[config.mk]
export PLATFORM = ihp-sg13g2
export DESIGN_NAME = timer_seq_fsm
export DESIGN_NICKNAME = d
export VERILOG_FILES = /design/src/rtl/timer_pkg.sv /design/src/rtl/timer_seq_wdog.sv /design/src/rtl/timer_seq_fsm.sv
export SDC_FILE = /design/constraint.sdc
export NUM_CORES = 1
export LEC_CHECK = 0
export ABC_AREA = 1
export BUFFER_PORTS_ARGS = -buffer_cell sg13g2_buf_2
export CAP_MARGIN = 20
export CORE_AREA = 18 18 81 84
export CTS_CLUSTER_DIAMETER = 80
export CTS_CLUSTER_SIZE = 7
export DETAILED_ROUTE_END_ITERATION = 10
export DIE_AREA = 0 0 99 102
export SLEW_MARGIN = 20
export SYNTH_ARGS = -nofsm -noshare
export SYNTH_HDL_FRONTEND = slang
export SYNTH_SLANG_ARGS = --single-unit
[constraint.sdc]
create_clock -name clk -period 1.4 [get_ports clk]
set_input_delay 0.07 -clock clk [delete_from_list [all_inputs] [get_ports clk]]
set_output_delay 0.07 -clock clk [all_outputs]
set_load 0.02 [all_outputs]
[src/rtl/timer_pkg.sv]
// Shared state encoding and defaults for the timer sequencer.
package timer_pkg;

    typedef enum logic [2:0] {
        StIdle  = 3'd0,
        StLong  = 3'd1,
        StShort = 3'd2,
        StDone  = 3'd3,
        StErr   = 3'd4
    } timer_state_e;

    localparam int unsigned DefaultNumRounds = 2;
    localparam int unsigned DefaultWdogLimit = 255;
    localparam int unsigned RoundCntWidth    = 4;
    localparam int unsigned WdogCntWidth     = 10;

    function automatic logic is_active(timer_state_e state);
        return (state == StLong) || (state == StShort);
    endfunction

endpackage

[src/rtl/timer_seq_wdog.sv]
// Per-phase cycle counter; flags a phase that has run WDOG_LIMIT cycles without finishing.
module timer_seq_wdog
    import timer_pkg::*;
#(
    parameter int unsigned WDOG_LIMIT = DefaultWdogLimit
) (
    input  logic clk,
    input  logic rst_n,
    input  logic i_clear,
    input  logic i_active,
    output logic o_expire
);

    // The count in a phase's first cycle is 0, so the LIMIT-th cycle sees LIMIT-1.
    localparam logic [WdogCntWidth-1:0] LastCount = WdogCntWidth'(WDOG_LIMIT - 1);

    logic [WdogCntWidth-1:0] r_count;

    always_ff @(posedge clk or negedge rst_n) begin
        if (!rst_n) begin
            r_count <= '0;
        end else if (i_clear) begin
            r_count <= '0;
        end else if (i_active) begin
            r_count <= r_count + 1'b1;
        end
    end

    assign o_expire = i_active && (r_count == LastCount);

endmodule

[src/rtl/timer_seq_fsm.sv]
// Sequences LONG->SHORT interval requests for NUM_ROUNDS rounds per run.
// Define TIMER_SEQ_WATCHDOG_EN to add the per-phase watchdog and the ERR state.
module timer_seq_fsm
    import timer_pkg::*;
#(
    parameter int unsigned NUM_ROUNDS = DefaultNumRounds,
    parameter int unsigned WDOG_LIMIT = DefaultWdogLimit
) (
    input  logic       clk,
    input  logic       rst_n,
    input  logic       i_start,
    input  logic       i_abort,
    input  logic       done_counter,
    input  logic       almost_done,
    output logic       i_short_counter,
    output logic       i_long_counter,
    output logic       done_FSM,
    output logic [2:0] o_phase,
    output logic       o_warn,
    output logic       o_error
);

    localparam logic [RoundCntWidth-1:0] LastRound = RoundCntWidth'(NUM_ROUNDS);

    timer_state_e             r_state;
    timer_state_e             w_state_next;
    logic [RoundCntWidth-1:0] r_round;
    logic [RoundCntWidth-1:0] w_round_next;
    logic [RoundCntWidth-1:0] w_round_inc;
    logic                     r_long;
    logic                     r_short;
    logic                     r_done;
    logic                     r_warn;
    logic                     w_wdog_expire;

    assign w_round_inc = r_round + 1'b1;

    always_comb begin
        w_state_next = r_state;
        w_round_next = r_round;
        if (i_abort) begin
            w_state_next = StIdle;
            w_round_next = '0;
        end else begin
            unique case (r_state)
                StIdle: begin
                    w_round_next = '0;
                    if (i_start) begin
                        w_state_next = StLong;
                    end
                end
                StLong: begin
                    if (done_counter) begin
                        w_state_next = StShort;
                    end else if (w_wdog_expire) begin
                        w_state_next = StErr;
                    end
                end
                StShort: begin
                    if (done_counter) begin
                        w_round_next = w_round_inc;
                        w_state_next = (w_round_inc == LastRound) ? StDone : StLong;
                    end else if (w_wdog_expire) begin
                        w_state_next = StErr;
                    end
                end
                StDone: begin
                    w_state_next = StIdle;
                    w_round_next = '0;
                end
                StErr: begin
                    w_round_next = '0;
                end
                default: begin
                    w_state_next = StIdle;
                    w_round_next = '0;
                end
            endcase
        end
    end

    // Outputs are decoded from the next state so they line up with the state register.
    always_ff @(posedge clk or negedge rst_n) begin
        if (!rst_n) begin
            r_state <= StIdle;
            r_round <= '0;
            r_long  <= 1'b0;
            r_short <= 1'b0;
            r_done  <= 1'b0;
            r_warn  <= 1'b0;
        end else begin
            r_state <= w_state_next;
            r_round <= w_round_next;
            r_long  <= (w_state_next == StLong);
            r_short <= (w_state_next == StShort);
            r_done  <= (w_state_next == StDone);
            r_warn  <= almost_done && is_active(r_state) && is_active(w_state_next);
        end
    end

    assign i_long_counter  = r_long;
    assign i_short_counter = r_short;
    assign done_FSM        = r_done;
    assign o_warn          = r_warn;
    assign o_phase         = r_state;

`ifdef TIMER_SEQ_WATCHDOG_EN
    logic w_wdog_clear;
    logic r_error;

    assign w_wdog_clear = (w_state_next != r_state);

    timer_seq_wdog #(
        .WDOG_LIMIT(WDOG_LIMIT)
    ) u_wdog (
        .clk      (clk),
        .rst_n    (rst_n),
        .i_clear  (w_wdog_clear),
        .i_active (is_active(r_state)),
        .o_expire (w_wdog_expire)
    );

    always_ff @(posedge clk or negedge rst_n) begin
        if (!rst_n) begin
            r_error <= 1'b0;
        end else begin
            r_error <= (w_state_next == StErr);
        end
    end

    assign o_error = r_error;
`else
    logic w_unused_wdog_limit;

    assign w_unused_wdog_limit = ^(WdogCntWidth'(WDOG_LIMIT));
    assign w_wdog_expire       = 1'b0;
    assign o_error             = 1'b0;
`endif

endmodule

[ihp-sg13g2_excerpts/config.mk]
# Excerpt of ihp-sg13g2/config.mk
# The design's config.mk overrides what is set with ?=.
export DONT_USE_CELLS += \
sg13g2_lgcp_1 \
sg13g2_sighold \
sg13g2_slgcp_1 \
sg13g2_dfrbp_2
export CORE_MARGIN ?= 17.5
export PLACE_DENSITY ?= 0.65
export MIN_ROUTING_LAYER    ?= Metal2
export MAX_ROUTING_LAYER    ?= Metal5
[ihp-sg13g2_excerpts/tech.lef]
# Excerpt of ihp-sg13g2/lef/sg13g2_tech.lef
LAYER Metal2
  TYPE ROUTING ;
  DIRECTION VERTICAL ;
  PITCH 0.48 ;
  WIDTH 0.20 ;
END Metal2
LAYER Metal3
  TYPE ROUTING ;
  DIRECTION HORIZONTAL ;
  PITCH 0.42 ;
  WIDTH 0.20 ;
END Metal3
LAYER Metal4
  TYPE ROUTING ;
  DIRECTION VERTICAL ;
  PITCH 0.48 ;
  WIDTH 0.20 ;
END Metal4
LAYER Metal5
  TYPE ROUTING ;
  DIRECTION HORIZONTAL ;
  PITCH 0.42 ;
  WIDTH 0.20 ;
END Metal5
# Excerpt of ihp-sg13g2/lef/sg13g2_stdcell.lef
SITE CoreSite
  CLASS CORE ;
  SIZE 0.48 BY 3.78 ;
END CoreSite
[ihp-sg13g2_excerpts/setRC.tcl]
# Excerpt of ihp-sg13g2/setRC.tcl
# kohm/um and pF/um, for estimates until the routed wires are extracted.
set_layer_rc -layer Metal2 -resistance 2.53519E-03 -capacitance 1.69121E-04
set_layer_rc -layer Metal3 -resistance 1.54329E-03 -capacitance 1.82832E-04
set_layer_rc -layer Metal4 -resistance 6.31424E-04 -capacitance 1.66454E-04
set_layer_rc -layer Metal5 -resistance 6.84051E-04 -capacitance 8.57431E-05
set_wire_rc -signal -resistance 2.07259E-03 -capacitance 1.73072E-04
set_wire_rc -clock -resistance 2.48603E-03 -capacitance 1.44812E-04
[ihp-sg13g2_excerpts/cells.lib]
/* An excerpt, not the whole library; the values are those that the flow read. Cells: for some kinds
   of gate, the type with the most instances after synthesis of the first run. It also covers part
   of the worst setup path after synthesis of the first run. Some of that path's arcs have their
   delay table, with only the index points near the path's slews and loads. Other cells, attributes
   and tables are omitted. */
/* ihp-sg13g2/lib/sg13g2_stdcell_typ_1p20V_25C.lib */
library (sg13g2_stdcell_typ_1p20V_25C) {
  delay_model : table_lookup;
  capacitive_load_unit (1,pf);
  leakage_power_unit : "1pW";
  time_unit : "1ns";
  voltage_unit : "1V";
  nom_temperature : 25;
  nom_voltage : 1.2;
  operating_conditions (sg13g2_stdcell_typ_1p20V_25C) {
    process : 1;
    temperature : 25;
    voltage : 1.2;
  }
  lu_table_template (TIMING_DELAY_7x7ds1) {
    variable_1 : input_net_transition;
    variable_2 : total_output_net_capacitance;
  }
  cell (sg13g2_a21oi_2) {
    area : 14.5152;
    pin (Y) {
      direction : "output";
      function : "!((A1*A2)+B1)";
      max_capacitance : 0.6;
      timing () {
        related_pin : "A1";
        timing_sense : negative_unate;
        timing_type : combinational;
        cell_rise (TIMING_DELAY_7x7ds1) {
          index_1 ("0.0186, 0.0966");
          index_2 ("0.001, 0.0468, 0.078");
          values ( \
            "0.0426892, 0.17852, 0.269002", \
            "0.0672979, 0.210893, 0.301835" \
          );
        }
      }
    }
    pin (A1) {
      direction : "input";
      capacitance : 0.00581304;
    }
    pin (A2) {
      direction : "input";
      capacitance : 0.00608028;
    }
    pin (B1) {
      direction : "input";
      capacitance : 0.00564011;
    }
  }
  cell (sg13g2_dfrbpq_1) {
    area : 48.9888;
    cell_leakage_power : 510.516;
    pin (Q) {
      direction : "output";
      function : "IQ";
      max_capacitance : 0.3;
      timing () {
        related_pin : "CLK";
        timing_sense : non_unate;
        timing_type : rising_edge;
        cell_rise (TIMING_DELAY_7x7ds1) {
          index_1 ("0.0186, 0.0966");
          index_2 ("0.0234, 0.039");
          values ( \
            "0.221556, 0.264872", \
            "0.259702, 0.303134" \
          );
        }
      }
    }
    pin (CLK) {
      direction : "input";
      capacitance : 0.00276968;
    }
    pin (D) {
      direction : "input";
      capacitance : 0.00141962;
    }
    pin (RESET_B) {
      direction : "input";
      capacitance : 0.00508666;
    }
    ff (IQ,IQN) {
      clear : "RESET_B'";
      clocked_on : "CLK";
      next_state : "D";
    }
  }
  cell (sg13g2_inv_2) {
    area : 7.2576;
    pin (Y) {
      direction : "output";
      function : "!(A)";
      max_capacitance : 0.6;
      timing () {
        related_pin : "A";
        timing_sense : negative_unate;
        timing_type : combinational;
        cell_fall (TIMING_DELAY_7x7ds1) {
          index_1 ("0.0966, 0.174");
          index_2 ("0.001, 0.0468, 0.078");
          values ( \
            "0.0342181, 0.117249, 0.15504", \
            "0.0429622, 0.15119, 0.195612" \
          );
        }
      }
    }
    pin (A) {
      direction : "input";
      capacitance : 0.00567488;
    }
  }
  cell (sg13g2_nand2_1) {
    area : 7.2576;
    cell_leakage_power : 81.2456;
    pin (Y) {
      direction : "output";
      function : "!(A*B)";
      max_capacitance : 0.3;
    }
    pin (A) {
      direction : "input";
      capacitance : 0.00288593;
    }
    pin (B) {
      direction : "input";
      capacitance : 0.00297812;
    }
  }
  cell (sg13g2_nand2b_2) {
    area : 14.5152;
    pin (Y) {
      direction : "output";
      function : "!(!A_N*B)";
      max_capacitance : 0.6;
      timing () {
        related_pin : "B";
        timing_sense : negative_unate;
        timing_type : combinational;
        cell_fall (TIMING_DELAY_7x7ds1) {
          index_1 ("0.0186, 0.0966");
          index_2 ("0.001, 0.0468");
          values ( \
            "0.0274965, 0.129096", \
            "0.0485484, 0.170376" \
          );
        }
      }
    }
    pin (A_N) {
      direction : "input";
      capacitance : 0.00219968;
    }
    pin (B) {
      direction : "input";
      capacitance : 0.00561566;
    }
  }
  cell (sg13g2_nor2_1) {
    area : 7.2576;
    cell_leakage_power : 82.9235;
    pin (Y) {
      direction : "output";
      function : "!(A+B)";
      max_capacitance : 0.3;
    }
    pin (A) {
      direction : "input";
      capacitance : 0.00304068;
    }
    pin (B) {
      direction : "input";
      capacitance : 0.00291906;
    }
  }
  cell (sg13g2_nor2_2) {
    area : 10.8864;
    pin (Y) {
      direction : "output";
      function : "!(A+B)";
      max_capacitance : 0.3;
      timing () {
        related_pin : "B";
        timing_sense : negative_unate;
        timing_type : combinational;
        cell_rise (TIMING_DELAY_7x7ds1) {
          index_1 ("0.0186, 0.0966, 0.174");
          index_2 ("0.001, 0.0234");
          values ( \
            "0.0310609, 0.0993172", \
            "0.0515849, 0.133242", \
            "0.062146, 0.161613" \
          );
        }
      }
    }
    pin (A) {
      direction : "input";
      capacitance : 0.00580332;
    }
    pin (B) {
      direction : "input";
      capacitance : 0.00560432;
    }
  }
}
Word level (Yosys, flattened, before mapping):

Index checks and enable logic that the tools add are counted.

* bits in registers: 11
* output and inout bits: 8
* word-level logic and storage cells: 31

* add/sub/neg operators: 1
* equal/unequal tests: 9
* mux-type cells: 9
* reduce and logical (&&, ||, !) cells: 6

Operators with widths (count)
* two-way mux 3 bit: 4
* case mux 3 bit (4 select lines): 1
* equality test 3 x 2 -> 1 bit, second input constant: 3
* two-way mux 4 bit: 2
* case mux 4 bit (2 select lines): 1
* equality test 3 x 1 -> 1 bit, second input constant: 2
* adder 4 x 1 -> 4 bit, second input constant: 1
* equality test 4 x 2 -> 1 bit, second input constant: 1
* equality test 3 bit, second input constant: 1
* logical NOT 3 bit: 1
* != test 3 bit, second input constant: 1
* logical AND 1 bit: 2
* logical OR 1 bit: 2
* two-way mux 2 bit: 1
* != test 2 bit, second input constant: 1
* AND reduction 2 bit: 1

Longest topological paths before layout:

Gate-level depths: netlist of the first run.

* depth after elaboration: 9
* gate-level depth with buffers: 9
* gate-level depth less buffers: 9

Worst setup path after synthesis of the first run:

Ideal clock, no wire load.

* path kind: flip-flop to flip-flop
* start point: register r_state[1] (netlist: o_phase[1])
* end point: register r_round[1]
* library setup time: 0.119 ns
* arrival: 0.733 ns
* data required time: 1.281 ns
* setup slack: 0.547 ns
* stages on the path, launching flop included: 9
* buffers on the path: 0
* path through: dfrbpq_1 inv_2 nor2_2 nand2_2 a21oi_2 nand2b_2 nand2_2 nand3_1 nand2_1

* cells in the longest elaborated chain, start to end: 3
* elaborated cells between the ends (all ways): 7
* those cells by class: 4 x eq/ne; 2 x mux; 1 x reduce/logical

RTL lines
* from (decl): RTL line timer_seq_fsm.sv:25 `timer_state_e r_state;`
* from (signal assigned): RTL line timer_seq_fsm.sv:85 `r_state <= StIdle;`
* from (signal assigned): RTL line timer_seq_fsm.sv:92 `r_state <= w_state_next;`
* equality test 3 x 2 -> 1 bit or equality test 3 x 1 -> 1 bit (tied branches): RTL line timer_seq_fsm.sv:45 `unique case (r_state)`
* case mux 4 bit (2 select lines) (tied with other cells): RTL line timer_seq_fsm.sv:45
* two-way mux 4 bit or AND reduction 2 bit (tied branches)
* to (signal assigned): RTL line timer_seq_fsm.sv:93 `r_round <= w_round_next;`
* to (decl): RTL line timer_seq_fsm.sv:27 `logic [RoundCntWidth-1:0] r_round;`

Parallel ways exist; a longest one is shown, timed or not.
A chain may end at the register's enable or synchronous reset.

Worst setup path after layout of the first run:

* start point: register r_state[2] (netlist: o_phase[2])
* end point: register r_round[1]

Same word-level chain as after synthesis.

Cells and area after synthesis of the first run, for the excerpt's cell types:

Instances and area
* dfrbpq_1: count 11, total area 538.9 µm²
* nand2_1: count 8, total area 58.1 µm²
* nor2_1: count 7, total area 50.8 µm²
* inv_2: count 5, total area 36.3 µm²
* nor2_2: count 3, total area 32.7 µm²
* nand2b_2: count 2, total area 29.0 µm²
* a21oi_2: count 1, total area 14.5 µm²
* other types (13): count 32, total area 286.7 µm²
* all cells: count 69, total area 1046.9 µm²

Cell delays on the worst setup path before layout of the first run:

Ideal clock, no wire load.

* path kind: flip-flop to flip-flop
* launch clock arrival: 0.0000 ns

Arc by arc
* dfrbpq_1: arc CLK to Q, edge in and out rise to rise, input slew 0.0000 ns, load 0.0346 pF, cell delay 0.2434 ns, arrival at the output 0.2434 ns
* inv_2: arc A to Y, edge in and out rise to fall, input slew 0.1478 ns, load 0.0055 pF, cell delay 0.0497 ns, arrival at the output 0.2931 ns
* nor2_2: arc B to Y, edge in and out fall to rise, input slew 0.0351 ns, load 0.0086 pF, cell delay 0.0595 ns, arrival at the output 0.3526 ns
* nand2_2: arc A to Y, edge in and out rise to fall, input slew 0.0627 ns, load 0.0143 pF, cell delay 0.0722 ns, arrival at the output 0.4248 ns
* a21oi_2: arc A1 to Y, edge in and out fall to rise, input slew 0.0609 ns, load 0.0088 pF, cell delay 0.0799 ns, arrival at the output 0.5047 ns
* nand2b_2: arc B to Y, edge in and out rise to fall, input slew 0.0659 ns, load 0.0235 pF, cell delay 0.0962 ns, arrival at the output 0.6009 ns
* nand2_2: arc A to Y, edge in and out fall to rise, input slew 0.0871 ns, load 0.0029 pF, cell delay 0.0404 ns, arrival at the output 0.6412 ns
* nand3_1: arc A to Y, edge in and out rise to fall, input slew 0.0303 ns, load 0.0028 pF, cell delay 0.0591 ns, arrival at the output 0.7004 ns
* nand2_1: arc A to Y, edge in and out fall to rise, input slew 0.0517 ns, load 0.0014 pF, cell delay 0.0330 ns, arrival at the output 0.7333 ns

* arrival: 0.7333 ns
* data required time: 1.2808 ns
* setup slack: 0.5475 ns

==> impl_results.md, run 1 <==
* H-Tree Level Count at 1
* Root Buffer: buf_2
* Worst Setup Start Kind: flip-flop
* Worst Setup End Kind: flip-flop
* Min Tclk post-route at 0.917 ns
* Reg-to-Reg End: r_round[1]$_DFFE_PN0P_
* Worst-path clk slew at 0.06 ns
* Mapped Avg Cell Area at 15.2 sq um
* Commonest cells post-synth: dfrbpq_1 (11), nand2_1 (8), inv_1 (7), nand3_1 (7), nor2_1 (7)
* Stages on the worst setup path at 8
* Fin crit share at 0.655
* First-pass GRT wire length at 2840 microns
* Synth Cell Area at 1050 sq um
* Vias per cell at 5.42
* First DRT Iteration DRCs at 19
* Die area at 10,100 sq um
* Crit Path Category: reg -> reg
* Relative slew slack at 0.919
* Synth area leader: dfrbpq_1
* CP delay by family, top: simple AND/OR/NAND/NOR gates
* Crit-path max FO at 7
* Clock skew at 0.00777 ns
* Metal4 Routed Length at 29 microns
* Outcome: completed
* Max stage delay on crit path at 0.25 ns
* Top_reg_cell synth: dfrbpq_1
* DRC at 0
* Share of Yosys cell area claimed by the top area cell type at 0.515
* Fillers at 284
* Clock latency on the worst-skew pair at 0.16 ns
* Metal3 wire length at 644 microns
* FF-to-FF setup slack at 0.48 ns
* Die H at 102 microns
* Initial antenna violation count at 0
* GP Congestion at 0.448
* Yosys warns at 1
* # setup viols final at 0
* Most frequent cell after synthesis: dfrbpq_1
* 1st-pass router iterations at 4
* GRT Residual Overflow at 0
* Fin nets at 92
* Num CTS Buffers at 3
* Slew @ Worst Pin at 0.203 ns
* Final Hold Viols at 0
* Worst r2r src: o_phase[2]$_DFF_PN0_
* Max VDD drop at 1.40 mV
* Distinct cell type count after synthesis at 20
* Crit-path cells: nor2_2 -> nand2_2 -> inv_2 -> nor2_2 -> nand2b_2 -> nand2_2 -> nand3_1 -> nand2_1
* Port Buffers at 12
* Detailed-route wire length at 1620 microns
* WP buf/inv at 1
* Max cap viols at 0
* Post-CTS setup buffers at 0
* CTS tree: built
* Syn Inst Count at 69
* Die X at 99 microns
* Max Freq at 1090 MHz
* Multi-input gate area at 419 sq um
* Clock Path Buffers at 2
* Share of layout cells above drive strength 1 at 0.353
* Req. time, crit path at 1.44 ns
* Vias in the first global route at 492
* Max-fanout violation count at 0
* Core Util, Final at 0.296
* Crit path capture: r_round[1]$_DFFE_PN0P_
* Hold Buf Count CTS at 0
* CP max stage cell: dfrbpq_1
* Seq cells post-synth at 11
* HPWL after DPL at 1390 microns
* DRT Metal2 WL at 947 microns
* Via count at 461
* Setup TNS Final at 0 ns
* Worst Setup SP: o_phase[2]$_DFF_PN0_
* Reg2Reg Depth at 8
* Power density cells at 505 nW/um^2
* Core Area at 4010 sq um
* Arrival time of the worst setup path at 0.96 ns
* # diodes at 0
* RSZ-0062 raised after global routing: no
* Initial Util at 0.261
* IO Pins at 14
* Worst min path class: in -> reg
* Area Overhead vs Synth at 13.5%
* Std-Cell Rows at 17
* ANT nets after route at 0
* All-Layer GR Usage at 0.0261
* CTS Sinks at 11
* Ranking of synthesized cells by area: dfrbpq_1 (51%), nand3_1 (6.1%), nand2_1 (5.5%), nor2_1 (4.9%), inv_1 (3.6%)
* Sequential cell area at 539 sq um
* Well-Tap Cells at 0
* Detailed-route wire length per cell at 19.1 microns
* Leakage at 179 nW
* Pin count of the biggest net entering global routing at 9
* Syn nets at 75
* Post-CTS Resized at 0
* Post-synthesis sequential area ratio at 0.515
* Final Max Slew Viols at 0
==> where the power goes <==
| part | total [mW] | switching [mW] | internal, mW |
|---|---|---|---|
| Sequential | 0.438 | 0.00422 | 0.434 |
| Clock | 0.104 | 0.0593 | 0.0449 |
| Combinational | 0.0581 | 0.0359 | 0.0221 |
| Total | 0.600 | 0.0994 | 0.501 |
==> worst reg2reg max path, stage delays in order, from the launching register on <==
cell	delay (ns)
dfrbpq_1	0.25
nor2_2	0.09
nand2_2	0.08
inv_2	0.04
nor2_2	0.04
nand2b_2	0.15
nand2_2	0.05
nand3_1	0.07
nand2_1	0.04
==> cells by family (layout without fill, tap and decap cells) <==
logic type                after synthesis  after routing  synth area share
DFF                                    11             11             0.515
other                                   1              1           0.00693
and+or+nand+nor                        36             36             0.315
AOI/OAI and AO/OA                       6              6            0.0572
xor gates and xnor gates                2              2            0.0277
buffers and inverters                  13             29            0.0780
==> layout by cell type (no fill, tap or decap), drive strengths merged, types with 2 or more instances in the layout <==
cell / n
xnor2: 2
dfrbpq: 11
o21ai: 4
nand3: 7
a21oi: 2
nand2b: 2
inv: 13
nand2: 11
buf: 16
nor2: 10
nor2b: 3
==> registers in the layout, indices dropped and copies added, names as in the netlist <==
register         cells
r_round              4
o_phase              3
done_FSM             1
i_long_counter       1
i_short_counter      1
o_warn               1
==> per-stage QoR <==
step / hold WS (ns) / total power, mW / setup WS [ns] / instances / area, sq um
after CTS: 0.0521 / 0.605 / 0.481 / 85 / 1190
after detailed placement: 0.225 / 0.504 / 0.505 / 81 / 1160
after floorplan: 0.126 / 0.482 / 0.547 / 69 / 1050
after global placement: 0.237 / 0.503 / 0.545 / 81 / 1160
after global routing: 0.0407 / 0.629 / 0.398 / 85 / 1190
final: 0.0594 / 0.600 / 0.483 / 85 / 1190
==> per-layer routing <==
metal   share of wire  global-route usage  up-vias
Metal5              0                   0        -
Metal4          0.018                   0        0
Metal3           0.40              0.0360        8
Metal2           0.58              0.0719      203
Metal1              -                   -      250
==> how the worst min path moves through the flow <==
stage	slack, ns	startpoint	end	depth (start not counted)
floorplan	0.13	i_abort	o_phase[1]$_DFF_PN0_	1
global placement	0.24	almost_done	o_warn$_DFF_PN0_	3
detailed placement	0.22	i_abort	o_phase[1]$_DFF_PN0_	2
CTS	0.05	i_abort	o_phase[1]$_DFF_PN0_	2
global route	0.04	almost_done	o_warn$_DFF_PN0_	3
finish	0.06	i_abort	o_phase[1]$_DFF_PN0_	2
==> layout make-up <==
type | instances | area share
clock buffers | 3 | 0.0229
multi-input cells | 44 | 0.353
repair buffers | 13 | 0.0977
flip-flops and latches | 11 | 0.453
clock inverters | 1 | 0.00458
tie cells | 1 | 0.00611
inverters | 12 | 0.0626
No activity file was read; power rests on OpenSTA's default activity.
==> run 2: changes to the inputs <==
Settings changed: ABC_AREA 1 to 0.
Clock period 1.4 ns to 0.9 ns, I/O delays scaled along.
==> run 2 against run 1 <==
Effect of this change:
- clock skew shrank 0.0010 ns
- worst hold slack lost 0.037 ns
- clock power grew 63%
- setup slack lost 0.41 ns
- critical endpoint is now done_FSM$_DFF_PN0_
==> impl_results.md, run 2 <==
* CP max stage cell: dlygate4sd3_1
* IO Pins at 14
* First-pass GRT wire length at 2590 microns
* Switching Share at 0.166
* GRT Residual Overflow at 0
* Die area at 10,100 sq um
* Num CTS Buffers at 3
* Worst Setup Start Kind: input pin
* Core Util, Final at 0.295
* Synth area leader: dfrbpq_1
* Max VDD drop at 2.92 mV
* Pint at 0.789 mW
* Worst-path clk slew at 0.06 ns
* Final Hold Viols at 0
* Well-Tap Cells at 0
* Outcome: completed
* Worst Setup End Kind: flip-flop
* Reg power frac at 0.727
* Commonest cells post-synth: dfrbpq_1 (11), nand2_1 (5), nor2_1 (5)
* Top_reg_cell synth: dfrbpq_1
* Final instance area at 1180 sq um
* HPWL after DPL at 1360 microns
* CP delay by family, top: buffers and inverters
* Die X at 99 microns
* Initial antenna violation count at 0
* Largest register FFs at 4
* Max-fanout violation count at 0
* Comb pwr share at 0.095
* Fillers at 277
* # setup viols final at 0
* Worst min path class: in -> reg
* Commonest cells after routing, fill and taps aside: buf_2 (16), dfrbpq_1 (8)
* Req. time, crit path at 0.93 ns
* Vias in the first global route at 413
* Setup TNS Final at 0 ns
* Max Freq at 1210 MHz
* Clock share of power at 0.178
* Relative slew slack at 0.930
* Share of Yosys cell area claimed by the top area cell type at 0.549
* Post-Layout Cell Count at 79
* All-Layer GR Usage at 0.0251
* Clock skew at 0.00676 ns
* Pin count of the biggest net entering global routing at 8
* Synth Cell Area at 982 sq um
* Std-Cell Rows at 17
* GP Congestion at 0.487
* Root Buffer: buf_2
* Power density cells at 801 nW/um^2
* Distinct cell type count after synthesis at 25
* Area Overhead vs Synth at 20.5%
* CTS tree: built
* Clock Path Buffers at 2
* Clock latency on the worst-skew pair at 0.17 ns
* Max cap viols at 0
* Via count at 408
* Fin Hold WS at 0.0224 ns
* Crit Path Category: in -> reg
* Detailed-route wire length at 1650 microns
* Slew @ Worst Pin at 0.174 ns
* # diodes at 0
* Mapped Avg Cell Area at 17.2 sq um
* H-Tree Level Count at 1
* Sw Pwr at 0.157 mW
* Post-synthesis sequential area ratio at 0.549
* Most frequent cell after synthesis: dfrbpq_1
* Most common cell after layout, fill and taps aside: buf_2
* Port Buffers at 12
* 1st-pass router iterations at 4
* Detailed-route wire length per cell at 20.9 microns
* Min-delay src: almost_done
* Leakage at 179 nW
* Placement Cell Area at 1100 sq um
* Final Max Slew Viols at 0
* DRC at 0
* Syn nets at 63
* Yosys warns at 1
* RSZ-0062 raised after global routing: no
* Crit-path max FO at 3
* Core Area at 4010 sq um
* Fin crit share at 0.915
* Die H at 102 microns
* Worst r2r src: r_round[1]$_DFFE_PN0P_
* Worst Setup SP: i_abort
* Seq cells post-synth at 11
* CTS Sinks at 11
* Initial Util at 0.245
* Crit-path cells: dlygate4sd3_1 -> buf_2 -> nor2_2 -> nand4_1 -> nor3_1
* Most flops, register: r_round
* Max stage delay on crit path at 0.36 ns
* Share of layout cells above drive strength 1 at 0.291
* WP buf/inv at 2
* Vias per cell at 5.16
* Ranking of synthesized cells by area: dfrbpq_1 (55%), xnor2_1 (4.4%), nand2_1 (3.7%), nor2_1 (3.7%), a221oi_1 (3.0%)
* First DRT Iteration DRCs at 35
* Min Tclk post-route at 0.823 ns
* Arrival time of the worst setup path at 0.85 ns
* Syn Inst Count at 57
* Fin nets at 86
* ANT nets after route at 0
* Dpl cells at 71
## run 2: kinds of logic after synthesis
family / count (synthesis) / synth area share
AND/OR/NAND/NOR: 25 / 0.235
AO/OA/AOI/OAI: 11 / 0.120
flip-flops: 11 / 0.549
buffers and inverters: 5 / 0.0296
XOR/XNOR: 4 / 0.0592
other: 1 / 0.00739
## run 2: through the flow
step	power, mW	setup WS [ns]
global placement	0.782	0.0359
finish	0.947	0.0768
CTS	0.948	0.0250
floorplan	0.745	0.0401
detailed placement	0.783	0.0487
global route	0.988	0.00277
## run 2: path summary, 6_finish.rpt
check | cells past startpoint | end | slack (ns)
setup / recovery | 5 | done_FSM$_DFF_PN0_ | 0.08
max in group asynchronous | 2 | i_short_counter$_DFF_PN0_ | 0.55
min in group asynchronous | 1 | o_phase[2]$_DFF_PN0_ | 0.10
hold reg to reg | 1 | o_phase[2]$_DFF_PN0_ | 0.32
hold / removal | 3 | o_warn$_DFF_PN0_ | 0.02
setup reg to reg | 4 | o_phase[1]$_DFF_PN0_ | 0.09
## run 2: per-layer routing
layer	routed length [microns]	vias up	track usage	part of all wire
Metal5	0	-	0	0
Metal4	18	0	0	0.011
Metal3	761	2	0.0453	0.46
Metal2	874	161	0.0559	0.53
Metal1	-	245	-	-
## run 2: power by group through the flow
stage	combinational [mW]	clock (mW)	sequential [mW]
finish	0.0899	0.169	0.688
global route	0.0993	0.202	0.687
CTS	0.0866	0.177	0.685
detailed placement	0.0854	0	0.697
global placement	0.0848	0	0.697
floorplan	0.0381	0	0.707
## run 2: repair_timing
item	in CTS	in global routing
hold buffers	0	1
setup buffers	2	1
endpoints found under the hold margin	0	1
endpoints found under the setup margin	1	7
pin swaps	0	0
resized for setup	0	4
## run 2: layout make-up
cell class,count,area [sq um],area share
flip-flops and latches,11,544,0.460
multi-input cells,40,406,0.344
inverters,4,21.8,0.0184
clock inverters,1,5.44,0.00460
clock buffers,3,27.2,0.0230
repair buffers,19,171,0.144
tie cells,1,7.26,0.00613
## run 2: worst min-delay path, stage by stage
cell and delay [ns]:
buf_2 0.06, nand2_1 0.03, nor2_1 0.03
==> run 3: changes to the inputs <==
Settings changed: REMOVE_ABC_BUFFERS from default to 1.
==> run 3 against run 2 <==
Effect of this change:
- clock-buffer cell count did not move
- final area rose by 1.4%
- combinational power rose by 4.9%
- sequential cell count did not move
- critical endpoint is now r_round[3]$_DFFE_PN0P_
==> impl_results.md, run 3 (synthesis gave the netlist of run 2 again) <==
* Placement Cell Area at 1100 sq um
* Outcome: completed
* Num CTS Buffers at 3
* Req. time, crit path at 0.96 ns
* H-Tree Level Count at 1
* Worst-path clk slew at 0.07 ns
* Final instance area at 1200 sq um
* Max-fanout violation count at 0
* Die X at 99 microns
* First DRT Iteration DRCs at 30
* Min-delay src: almost_done
* Std-Cell Rows at 17
* Power density cells at 797 nW/um^2
* Clock latency on the worst-skew pair at 0.17 ns
* # diodes at 0
* ANT nets after route at 0
* # setup viols final at 0
* Final Max Slew Viols at 0
* DRC at 0
* 1st-pass router iterations at 4
* Worst Setup Start Kind: flip-flop
* Core Area at 4010 sq um
* Max Freq at 1190 MHz
* FF-to-FF setup slack at 0.06 ns
* Initial Util at 0.245
* Slew @ Worst Pin at 0.169 ns
* Relative slew slack at 0.932
* Share of layout cells above drive strength 1 at 0.313
* Min Tclk post-route at 0.839 ns
* GRT Residual Overflow at 0
* Root Buffer: buf_2
* Worst min path class: in -> reg
* Clock Path Buffers at 2
* Vias in the first global route at 405
* Fin Hold WS at 0.0188 ns
* Via count at 448
* Worst Setup SP: o_phase[2]$_DFF_PN0_
* Crit-path max FO at 5
* Initial antenna violation count at 0
* All-Layer GR Usage at 0.0257
* Die H at 102 microns
* Leakage at 178 nW
* HPWL after DPL at 1330 microns
* Max VDD drop at 2.18 mV
* Reg2Reg Depth at 4
* Detailed-route wire length at 1760 microns
* Crit Path Category: reg -> reg
* Area Overhead vs Synth at 22.2%
* CTS tree: built
* Crit path capture: r_round[3]$_DFFE_PN0P_
* Detailed-route wire length per cell at 22.0 microns
* Most common cell after layout, fill and taps aside: buf_2
* GP Congestion at 0.466
* Vias per cell at 5.60
* Pin count of the biggest net entering global routing at 8
* CTS Sinks at 11
* Commonest cells after routing, fill and taps aside: buf_2 (16), dfrbpq_1 (7), buf_1 (6)
* Worst r2r src: o_phase[2]$_DFF_PN0_
* Arrival time of the worst setup path at 0.90 ns
* Die area at 10,100 sq um
* IO Pins at 14
* Reg-to-Reg End: r_round[3]$_DFFE_PN0P_
* Final Hold Viols at 0
* First-pass GRT wire length at 2600 microns
* Well-Tap Cells at 0
* Port Buffers at 12
* Largest register FFs at 4
* Fin nets at 87
* Clock skew at 0.00521 ns
* Worst Setup End Kind: flip-flop
* Max cap viols at 0
* Most flops, register: r_round
* Fin crit share at 0.933
run 3: cell types whose count changed in the layout (fill, tap and decap cells not counted):
cell	previous run	this run
nor3_1	1	0
nor3_2	0	1
buf_1	5	6
dfrbpq_2	3	4
dfrbpq_1	8	7
run 3: worst min path at each step:
stage / to / slack, ns / cells after the start
after floorplan: o_phase[2]$_DFF_PN0_ / 0.10 / 1
final: o_warn$_DFF_PN0_ / 0.02 / 3
after CTS: o_phase[2]$_DFF_PN0_ / 0.005 / 2
after global routing: o_warn$_DFF_PN0_ / 0.004 / 3
after detailed placement: o_phase[2]$_DFF_PN0_ / 0.19 / 2
after global placement: o_phase[2]$_DFF_PN0_ / 0.19 / 2
run 3: layer usage:
layer | vias up | global-route usage | wire, microns
Metal5 | - | 0 | 0
Metal4 | 0 | 0 | 32
Metal1 | 246 | - | -
Metal3 | 9 | 0.0435 | 818
Metal2 | 193 | 0.0606 | 911
run 3: layout make-up:
| type | instances | area (sq um) |
|---|---|---|
| fillers | 282 | 2810 |
| flip-flops and latches | 11 | 546 |
| multi-input cells | 40 | 414 |
| repair buffers | 20 | 178 |
| clock buffers | 3 | 27.2 |
| inverters | 4 | 21.8 |
| tie cells | 1 | 7.26 |
| clock inverters | 1 | 5.44 |
run 3: stage by stage:
step	power [mW]	util	std cells	TNS (ns)	setup slack, ns
5_1_grt	0.997	0.299	80	-0.00926	-0.00926
6_report	0.956	0.299	80	0	0.0605
4_1_cts	0.956	0.284	75	0	0.0358
3_3_place_gp	0.782	0.276	71	0	0.0568
2_1_floorplan	0.744	-	56	0	0.0401
3_5_place_dp	0.783	0.276	71	0	0.0464
run 3: power by group:
group,switching (mW),internal [mW]
Clock,0.104,0.0700
Combinational,0.0523,0.0420
Sequential,0.00818,0.679
run 3: what timing repair did:
action,CTS,global route
hold endpoints to repair,0,1
gates resized for setup,1,5
setup buffers,0,4
endpoints found under the setup margin,1,4
pin swaps,0,1
gates cloned,0,0
hold buffers,0,1
run 3: worst max-delay path, stage by stage, from the launching register on:
cell and delay (ns):
dfrbpq_1 0.26, inv_1 0.11, a221oi_1 0.19, xnor2_1 0.13
nor2_1 0.05
